File: config.mk
export PLATFORM = ihp-sg13g2
export DESIGN_NAME = mux_arbiter_rv32i
export DESIGN_NICKNAME = d
export VERILOG_FILES = /design/src/rtl/mux_arbiter_rv32i_pkg.sv /design/src/rtl/mux_arbiter_rv32i_mux2to1.sv /design/src/rtl/mux_arbiter_rv32i.sv
export SDC_FILE = /design/constraint.sdc
export NUM_CORES = 1
export LEC_CHECK = 0
export ABC_CLOCK_PERIOD_IN_PS = 1250
export BUFFER_PORTS_ARGS = -buffer_cell sg13g2_buf_2
export CAP_MARGIN = 20
export CORE_MARGIN = 24
export CORE_UTILIZATION = 32
export CTS_CLUSTER_SIZE = 4
export DETAILED_ROUTE_END_ITERATION = 10
export RECOVER_POWER = 100
export REMOVE_ABC_BUFFERS = 1
export SLEW_MARGIN = 10
export SYNTH_ARGS = -nofsm -noshare
export SYNTH_HDL_FRONTEND = slang
export SYNTH_HIERARCHICAL = 1
export SYNTH_SLANG_ARGS = --single-unit
File: constraint.sdc
create_clock -name clk -period 1.25 [get_ports clk]
set_input_delay 0.3125 -clock clk [delete_from_list [all_inputs] [get_ports clk]]
set_output_delay 0.3125 -clock clk [all_outputs]
set_load 0.1 [all_outputs]
File: src/rtl/mux_arbiter_rv32i_pkg.sv
// Shared definitions for the two-requester round-robin arbiter.
package mux_arbiter_rv32i_pkg;

    localparam int DEFAULT_WIDTH = 32;
    localparam int COUNT_WIDTH   = 16;

    typedef enum logic {
        EMPTY = 1'b0,
        FULL  = 1'b1
    } state_t;

endpackage

File: src/rtl/mux_arbiter_rv32i_mux2to1.sv
// Two-input data selector used on the arbiter's payload path.
module mux2to1_rv32i #(
    parameter int WIDTH = 32
) (
    input  logic             sel,
    input  logic [WIDTH-1:0] in0,
    input  logic [WIDTH-1:0] in1,
    output logic [WIDTH-1:0] y
);

    // Pass in1 when sel is high, otherwise in0.
    always_comb begin
        y = sel ? in1 : in0;
    end

endmodule

File: src/rtl/mux_arbiter_rv32i.sv
// Two-requester round-robin arbiter with a single registered output word.
module mux_arbiter_rv32i
    import mux_arbiter_rv32i_pkg::*;
#(
    parameter int WIDTH = DEFAULT_WIDTH
) (
    input  logic                   clk,
    input  logic                   rst_n,
    input  logic                   req0_valid,
    input  logic [WIDTH-1:0]       req0_data,
    output logic                   req0_ready,
    input  logic                   req1_valid,
    input  logic [WIDTH-1:0]       req1_data,
    output logic                   req1_ready,
    output logic                   out_valid,
    input  logic                   out_ready,
    output logic [WIDTH-1:0]       out_data,
    output logic                   out_src,
    output logic [COUNT_WIDTH-1:0] xfer_count
);

    state_t           state;
    state_t           next_state;
    logic             last_grant;
    logic             winner;
    logic             any_valid;
    logic             can_load;
    logic             load;
    logic             xfer;
    logic [WIDTH-1:0] sel_data;

    mux2to1_rv32i #(.WIDTH(WIDTH)) u_mux (
        .sel (winner),
        .in0 (req0_data),
        .in1 (req1_data),
        .y   (sel_data)
    );

    // Pick the winner: a lone requester wins, contention goes to the one not granted last.
    always_comb begin
        any_valid = req0_valid | req1_valid;
        if (req0_valid && req1_valid) begin
            winner = ~last_grant;
        end else begin
            winner = req1_valid;
        end
        can_load   = (state == EMPTY) | out_ready;
        load       = rst_n & can_load & any_valid;
        req0_ready = load & ~winner;
        req1_ready = load & winner;
    end

    // State register; reset drops any held word.
    always_ff @(posedge clk) begin
        if (!rst_n) begin
            state <= EMPTY;
        end else begin
            state <= next_state;
        end
    end

    // Next state: fill on a load, drain when the word leaves with nothing to replace it.
    always_comb begin
        next_state = state;
        case (state)
            EMPTY: if (any_valid) next_state = FULL;
            FULL:  if (out_ready && !any_valid) next_state = EMPTY;
            default: next_state = EMPTY;
        endcase
    end

    // Outputs decoded from the state.
    always_comb begin
        out_valid = (state == FULL);
        xfer      = out_valid & out_ready;
    end

    // Capture the winning payload and remember who was granted.
    always_ff @(posedge clk) begin
        if (!rst_n) begin
            out_data   <= '0;
            out_src    <= 1'b0;
            last_grant <= 1'b1;
        end else if (load) begin
            out_data   <= sel_data;
            out_src    <= winner;
            last_grant <= winner;
        end
    end

    // Count completed output handshakes, wrapping naturally at the counter width.
    always_ff @(posedge clk) begin
        if (!rst_n) begin
            xfer_count <= '0;
        end else if (xfer) begin
            xfer_count <= xfer_count + 1'b1;
        end
    end

endmodule

# == Yosys cells after proc, flatten, opt, wreduce, memory -nomap -nowiden ==
# Cells that the tools add are included.
# word_totals
register_bits,51
latch_bits,0
ramBits,0
mem_bits_ro,0
inputBits,69
output_inout_bits,52
word_cells,24
n_memories,0
# classes
addsub,1
n_mul,0
n_div,0
order_cmp,0
n_eq_ne,0
n_shift,0
mux,5
n_bitwise,10
n_reduce_logical,3
# ops
op,count
2-to-1 mux 32 bit,1
adder 16 x 1 -> 16 bit (second input constant),1
bitwise AND 1 bit,5
2-to-1 mux 1 bit,3
NOT 1 bit,3
logical AND 1 bit,2
bitwise OR 1 bit,2
one-hot mux 1 bit (2 select lines),1
zero test 1 bit,1

# == Logic depth before layout (Yosys ltp) ==
# Gate-level depths: netlist (run 1).
# logic_depth
ltp_word,5
depth_mapped,7
depth_no_buf,5

# == By module ==
# Netlist (run 1), hierarchy kept.
# modules_own_cells
mod,n_inst,cells_per_inst,area_per_inst_um2,seq_area_each_um2
mux_arbiter_rv32i,1,240,4167.7,2498.4
mux2to1_rv32i,1,36,765.7,0.0

# == Worst setup path before layout (run 1) ==
# Ideal clock, no wire load.
# synth_timing
path_kind,flip-flop to output port
start,reg state (netlist: out_valid)
end,out req0_ready
arrival_ns,1.566
required_time_ns,0.938
path_slack_ns,-0.629
path_stages_with_launch,7
path_buffers,3
path_cell_list,dfrbpq_1 > nand2b_1 > nand3b_1 > buf_1 > buf_2 > buf_2 > nor2_1
# synth_between
elab_chain_len,5
# synth_rtl
element,line,source
from (decl),mux_arbiter_rv32i.sv:22,state_t state;
from (signal assigned),mux_arbiter_rv32i.sv:58,state <= next_state;
NOT 1 bit,--,
bitwise OR 1 bit,mux_arbiter_rv32i.sv:47,can_load = (state == EMPTY) | out_ready;
bitwise AND 1 bit (2 in a row),mux_arbiter_rv32i.sv:48,load = rst_n & can_load & any_valid;
bitwise AND 1 bit,mux_arbiter_rv32i.sv:49,req0_ready = load & ~winner;
to (decl),mux_arbiter_rv32i.sv:11,"output logic req0_ready,"
# No other way between the ends.

# == Worst setup path after layout (run 1) ==
# Ends and elaborated chain as after synthesis.

==> impl_metrics.ini, run 1 <==
[floorplanning]
die_h_um = 172
start_util = 0.329
coreArea_um2 = 15000
io-pin-count = 121
taps = 0
rows = 32
die-area_um2 = 29600
die_w_um = 172

[route]
ant_nets = 0
routed_wl_um = 11300
firstDrtPassIters = 4
drtIter0Drc = 66
vias_per_cell = 4.79
post-route-drc-count = 0
wire_per_inst_um = 23.8
vias = 2277

[power]
leakage_nw = 550
internal_power_mw = 2.84
power.density_nw_per_um2 = 582
peakVddDrop_mv = 6.39
p_switching_mw = 0.973
combPwrFrac = 0.212
p_sw_frac = 0.255
clock_power_share = 0.168
seq_power_share = 0.620
power.total_mw = 3.81

[setup_path]
critical_path_required_ns = 0.94
critPathKind = reg2out
arrival_ns = 0.88
startpoint_type = register
critPathCaptureType = output port
crit_fanout = 3

[finish]
final_common_cell = buf_2
fin_util = 0.437
final_cell_count_no_fill = 475
drive_gt1_frac = 0.242
fillCellCount = 973
layout_common_cells = buf_2, buf_1, tiehi, dfrbpq_1, inv_1
regArea_um2 = 2500
multi_input_area_um2 = 1890
antenna_cells = 0
syn_to_final_growth_pct = 32.8
nNetsFinal = 541

[flow_run]
maxCapViolations = 0

[logic_synthesis]
synth_area_per_cell_um2 = 17.9
synth_top_area_cell = dfrbpq_1
syn_inst = 276
synth_seq_area_share = 0.506
yosysTopAreaCellShare = 0.506
ys_ff_latch = 51
syn_area_um2 = 4930
ys_warn_count = 4
synth_cell_type_count = 26
synth_ff_type = dfrbpq_1
netlist_top_cells_area = dfrbpq_1, mux2_1, nand3_1, o21ai_1, inv_1

[cts]
cts_tree = built
clk_pin_slew_ns = 0.05
clock_sinks = 51
ctsHoldBuffers = 0
htree_levels = 3
clock_tree.root_cell = buf_4
cts-root-to-sink-buffers = 2
insertion_delay_ns = 0.23
cts-buffers-inserted = 9

[sta]
final.setup.tns_ns = 0
timing.final.crit_share = 0.953
setup_violations = 0
hold_viol = 0
worst_pin_slew_ns = 0.450
grt_setup_unrepaired = yes
drv_fanout = 0
fin_skew_ns = 0.00311
finalWorstSetupSlack_ns = 0.0586
finalMaxSlewViolations = 0
min_period_ns = 1.19
slew_headroom = 0.821
fmax_ghz = 0.839

[run_status]
outcome = completed

[global_route]
grt_pass1_wl_um = 16700
grt_start_max_net_pins = 9
track_usage = 0.0517
grt_pass1_vias = 2480
antenna_found_initial = 0
overflow = 0

[place]
place_ws_ns = -0.0916
placement.io_buffers = 120
dp_cells = 458
dp_hpwl_um = 9570
gp_congestion = 0.586

[hold_path]
hold_path_class = reg2reg
==> power by group through the flow <==
stage          Sequential, mW  Clock, mW  Combinational (mW)
2_1_floorplan            2.75          0               0.215
6_report                 2.37      0.641               0.807
4_1_cts                  2.37      0.673               0.845
3_3_place_gp             2.39          0               0.834
5_1_grt                  2.37      0.730               0.860
3_5_place_dp             2.40          0               0.839
==> synth_stat cells, types with 4 or more instances <==
master,number
buf_16,4
buf_1,8
nand3_1,40
dfrbpq_1,51
buf_2,5
a21oi_1,10
inv_1,37
o21ai_1,39
xor2_1,5
mux2_1,31
nor2_1,11
nand2_1,7
or3_1,5
==> kinds of logic (layout without fill, tap and decap cells) <==
logic type,Yosys count,in the layout,synth area share
buffers and inverters,57,206,0.109
XOR/XNOR,8,8,0.0235
AND/OR/NAND/NOR,77,77,0.147
flip-flops,51,51,0.506
other,1,51,0.00147
AO/OA/AOI/OAI,49,49,0.0901
multiplexers,33,33,0.122
==> metal layers <==
metal,track usage,routed length (µm),vias up
Metal4,0,42,2
Metal3,0.0918,5590,13
Metal5,0,3,-
Metal1,-,-,1315
Metal2,0.117,5690,947
==> final timing paths <==
path	from	end	slack [ns]	cells after the start
max	out_valid	req0_ready	0.06	5
min reg2reg	out_data[27]	out_data[27]	0.29	2
max reg2reg	out_valid	out_data[21]	0.13	9
min	out_data[27]	out_data[27]	0.29	2
==> repair_timing <==
action	in CTS	in global routing
cloned	0	0
setup buffers	2	1
resized for setup	2	3
pin swaps	0	2
endpoints found under the setup margin	1	2
==> flip-flops by register name (all words and copies together) (netlist names) <==
| signal | count |
|---|---|
| last_grant | 1 |
| out_valid | 1 |
| out_data | 32 |
| xfer_count | 16 |
| out_src | 1 |
==> metrics by stage <==
stage,hold slack [ns],instance area [µm²]
2_1_floorplan,0.294,4960
3_3_place_gp,0.275,6470
3_5_place_dp,0.283,6470
4_1_cts,0.286,6660
5_1_grt,0.295,6550
6_report,0.292,6550
==> critical path, cell delays in order, from the launching register on <==
cell      delay (ns)
dfrbpq_2        0.19
nand2b_1        0.05
nand3b_1        0.09
buf_4           0.10
nor2_2          0.10
buf_16          0.11
==> final cells by class <==
class / count / area share
repair buffers: 155 / 0.218
multi-input cells: 167 / 0.289
clock buffers: 9 / 0.0199
inverters: 37 / 0.0310
clock inverters: 5 / 0.00416
tie cells: 51 / 0.0565
flip-flops and latches: 51 / 0.382
(Power assumes the default switching activity.)
==> run 2: changes to the inputs <==
Settings changed: SETUP_SLACK_MARGIN set to 0.2.
==> impl_metrics.ini, run 2 (synthesis gave the netlist of run 1 again) <==
[cts]
insertion_delay_ns = 0.23
clock_tree.root_cell = buf_4
cts_tree = built
clock_sinks = 51
cts-root-to-sink-buffers = 2
ctsHoldBuffers = 0
cts-buffers-inserted = 9
htree_levels = 3
clk_pin_slew_ns = 0.05

[finish]
syn_to_final_growth_pct = 47.1
antenna_cells = 0
fillCellCount = 933
fin_area_um2 = 7260
layout_common_cells = buf_2, buf_1, tiehi, dfrbpq_1, inv_1
final_common_cell = buf_2
top_regs = out_data x32, xfer_count x16
largest_reg_flops = 32
nNetsFinal = 556
fin_util = 0.484
drive_gt1_frac = 0.290
largest-register = out_data

[floorplanning]
start_util = 0.329
die-area_um2 = 29600
coreArea_um2 = 15000
die_w_um = 172
io-pin-count = 121
rows = 32
taps = 0
die_h_um = 172

[route]
routed_wl_um = 11800
vias_per_cell = 4.81
firstDrtPassIters = 4
vias = 2359
wire_per_inst_um = 24.1
ant_nets = 0
drtIter0Drc = 98
post-route-drc-count = 0

[global_route]
busiest_layer = Metal2
grt_start_max_net_pins = 9
antenna_found_initial = 0
grt_pass1_wl_um = 16800
track_usage = 0.0521
grt_pass1_vias = 2492
gr-usage-metal4 = 0
grt_use_metal3 = 0.0919
grtUsagemetal2 = 0.119
overflow = 0

[setup_path]
r2r_slack_ns = 0.12
ff2ff_path_depth = 7
reg2reg_from = out_valid
crit_fanout = 4
startpoint_type = input port
critPathKind = in2out
arrival_ns = 0.86
critical_path_required_ns = 0.94
critPathCaptureType = output port
r2r-end = xfer_count[15]

[sta]
grt_setup_unrepaired = yes
finalWorstSetupSlack_ns = 0.0795
setup_violations = 0
worst_pin_slew_ns = 0.446
finalMaxSlewViolations = 0
fmax_ghz = 0.854
slew_headroom = 0.822
hold_viol = 0
timing.final.crit_share = 0.936
min_period_ns = 1.17
drv_fanout = 0
fin_skew_ns = 0.00402

[run_status]
outcome = completed

[place]
place_ws_ns = -0.0916
placed_cell_area_um2 = 6470
placement.io_buffers = 120
gp_congestion = 0.586
dp_hpwl_um = 9570

[power]
peakVddDrop_mv = 8.67
power.total_mw = 3.96
power.density_nw_per_um2 = 545
leakage_nw = 523

[hold_path]
holdPathStages = 2
hold_path_class = reg2reg
hp-start = out_data[10]
hold_end = out_data[10]

[flow_run]
maxCapViolations = 0
## run 2: layout make-up
class / instances / area (µm²) / share of cell area
multi-input cells: 167 / 1920 / 0.264
tie cells: 51 / 370 / 0.0510
repair buffers: 170 / 2100 / 0.290
clock buffers: 9 / 131 / 0.0180
inverters: 37 / 203 / 0.0280
clock inverters: 5 / 27.2 / 0.00375
flip-flops and latches: 51 / 2510 / 0.346
## run 2: power breakdown
group / total [mW] / switching (mW) / internal, mW
Clock: 0.641 / 0.363 / 0.278
Combinational: 0.947 / 0.599 / 0.347
Sequential: 2.37 / 0.0369 / 2.33
## run 2: worst max-delay path by stage
stage	from	end	slack [ns]	cells past startpoint
final	out_ready	req0_ready	0.08	6
after global routing	out_valid	req0_ready	-0.03	5
after CTS	out_valid	req0_ready	0.05	5
after detailed placement	out_ready	req0_ready	-0.09	5
after global placement	out_ready	req0_ready	-0.10	5
after floorplan	out_valid	req0_ready	-2.13	3
## run 2: stage by stage
step | std cells | hold slack [ns] | TNS (ns)
2_1_floorplan | 306 | 0.294 | -39.97
3_5_place_dp | 458 | 0.283 | -0.320
5_1_grt | 490 | 0.295 | -0.0360
6_report | 490 | 0.292 | 0
3_3_place_gp | 458 | 0.275 | -0.104
4_1_cts | 478 | 0.288 | 0
## run 2: per-layer routing
metal   up-vias  wire, µm
Metal5        -         0
Metal4        0        26
Metal1     1343         -
Metal3        8      5720
Metal2     1008      6070
## run 2: repair_timing
item / 4_1_cts / 5_1_grt
setup endpoints to repair: 20 / 56
resized for setup: 14 / 63
pin swaps: 4 / 31
endpoints found under the hold margin: 0 / 0
setup buffers: 6 / 12
## run 2: worst max-delay path, cell delays in order
cell      delay [ns]
buf_2           0.07
nand2b_1        0.08
nand3b_1        0.09
buf_4           0.10
nor2_2          0.09
buf_16          0.11
==> run 3: changes to the inputs <==
Settings changed: BUFFER_PORTS_ARGS -buffer_cell sg13g2_buf_2 to unset, DONT_BUFFER_PORTS set to 1, TNS_END_PERCENT set to 1.
==> impl_metrics.ini, run 3 (synthesis gave the netlist of run 1 again) <==
[setup_path]
max_stage_delay_ns = 0.20
critical_path_required_ns = 0.94
critPathCaptureType = output port
critical_path.top_delay_family = simple AND/OR/NAND/NOR gates
crit_fanout = 3
critPathKind = reg2out
worst_path_max_delay_cell = dfrbpq_2
startpoint_type = register
cp_num_buf_inv = 1
cp_cell_sequence = nand2b_1 -> nand3b_1 -> nor2_2 -> buf_8
arrival_ns = 0.91
ff2ff_path_depth = 8
cp.depth = 4

[cts]
cts-root-to-sink-buffers = 2
clock_tree.root_cell = buf_4
ctsHoldBuffers = 0
htree_levels = 3
clock_sinks = 51
clk_pin_slew_ns = 0.05
insertion_delay_ns = 0.24
cts-buffers-inserted = 9
cts_tree = built

[finish]
fin_area_um2 = 6400
final_common_cell = tiehi
largest-register = out_data
largest_reg_flops = 32
layout_common_cells = tiehi, inv_1, nand3_1, o21ai_1, mux2_1
syn_to_final_growth_pct = 29.8
drive_gt1_frac = 0.248
nNetsFinal = 449
antenna_cells = 0
top_regs = out_data x32, xfer_count x16
final_cell_count_no_fill = 383

[run_status]
outcome = completed

[place]
placed_cell_area_um2 = 5660
placement.io_buffers = 0
dp_cells = 364
gp_congestion = 0.601
dp_hpwl_um = 8830

[sta]
slew_headroom = 0.816
grt_setup_unrepaired = yes
setup_violations = 0
fin_skew_ns = 0.00669
timing.final.crit_share = 0.976
fmax_ghz = 0.820
finalMaxSlewViolations = 0
hold_viol = 0
min_period_ns = 1.22
worst_pin_slew_ns = 0.462
drv_fanout = 0

[flow_run]
maxCapViolations = 0

[global_route]
overflow = 0
grt_pass1_vias = 2163
grt_pass1_wl_um = 15800
antenna_found_initial = 0
grt_start_max_net_pins = 38
track_usage = 0.0496

[route]
vias = 1989
wire_per_inst_um = 28.3
post-route-drc-count = 0
ant_nets = 0
firstDrtPassIters = 4
drtIter0Drc = 88
routed_wl_um = 10800
vias_per_cell = 5.19

[floorplanning]
die_w_um = 172
die-area_um2 = 29600
taps = 0
io-pin-count = 121
coreArea_um2 = 15000
die_h_um = 172
start_util = 0.329
rows = 32

[hold_path]
hold_path_class = in2reg
holdPathStages = 1

[power]
power.total_mw = 3.85
leakage_nw = 580
peakVddDrop_mv = 3.88
power.density_nw_per_um2 = 602
[run 3: cell types whose count changed in the layout (fill, tap and decap cells not counted), sizes merged]
| cell | delta |
|---|---|
| buf | -107 |
[run 3: report_power, final]
| group | switching, mW | internal [mW] | total, mW |
|---|---|---|---|
| combinational | 0.352 | 0.265 | 0.617 |
| sequential | 0.239 | 2.35 | 2.59 |
| clock | 0.369 | 0.278 | 0.647 |
[run 3: worst reg2reg max path, delay by kind of cell (launching register included)]
| kind | cells | stage delay [ns] |
|---|---|---|
| AO/OA/AOI/OAI | 1 | 0.08 |
| buffers and inverters | 5 | 0.48 |
| flip-flops | 1 | 0.20 |
| AND/OR/NAND/NOR | 2 | 0.23 |
[run 3: layout make-up]
class	instances	area, µm²
fill	910	8580
sequential	51	2540
multi-input combinational	167	1900
timing repair buffer	63	1230
tie	51	370
inverter	37	203
clock buffer	9	131
clock inverter	5	27.2
[run 3: stage by stage]
stage	TNS (ns)	hold slack, ns	worst slack, ns	util
6_report	0	0.178	0.0300	0.427
5_1_grt	-0.0925	0.166	-0.0500	0.427
4_1_cts	0	0.180	0.0215	0.391
3_5_place_dp	-0.202	0.283	-0.0514	0.378
3_3_place_gp	0	0.276	0.0635	0.377
2_1_floorplan	-39.97	0.294	-2.13	-
[run 3: worst paths after layout]
| path | to | slack, ns | start |
|---|---|---|---|
| max | req0_ready | 0.03 | out_valid |
| min | last_grant | 0.18 | rst_n |
| max reg2reg | out_data[31] | 0.12 | out_valid |
| min reg2reg | out_data[21] | 0.29 | out_data[21] |
[run 3: layer usage]
metal   wire length, µm  up-vias  track usage
Metal2             5570      840        0.117
Metal1                -     1133            -
Metal3             5200       16       0.0851
Metal5                0        -            0
Metal4               57        0            0
[run 3: what timing repair did]
| item | in CTS | in global routing |
|---|---|---|
| setup buffers | 5 | 0 |
| gates resized for setup | 4 | 86 |
| pin swaps | 3 | 22 |
| endpoints found under the setup margin | 38 | 81 |
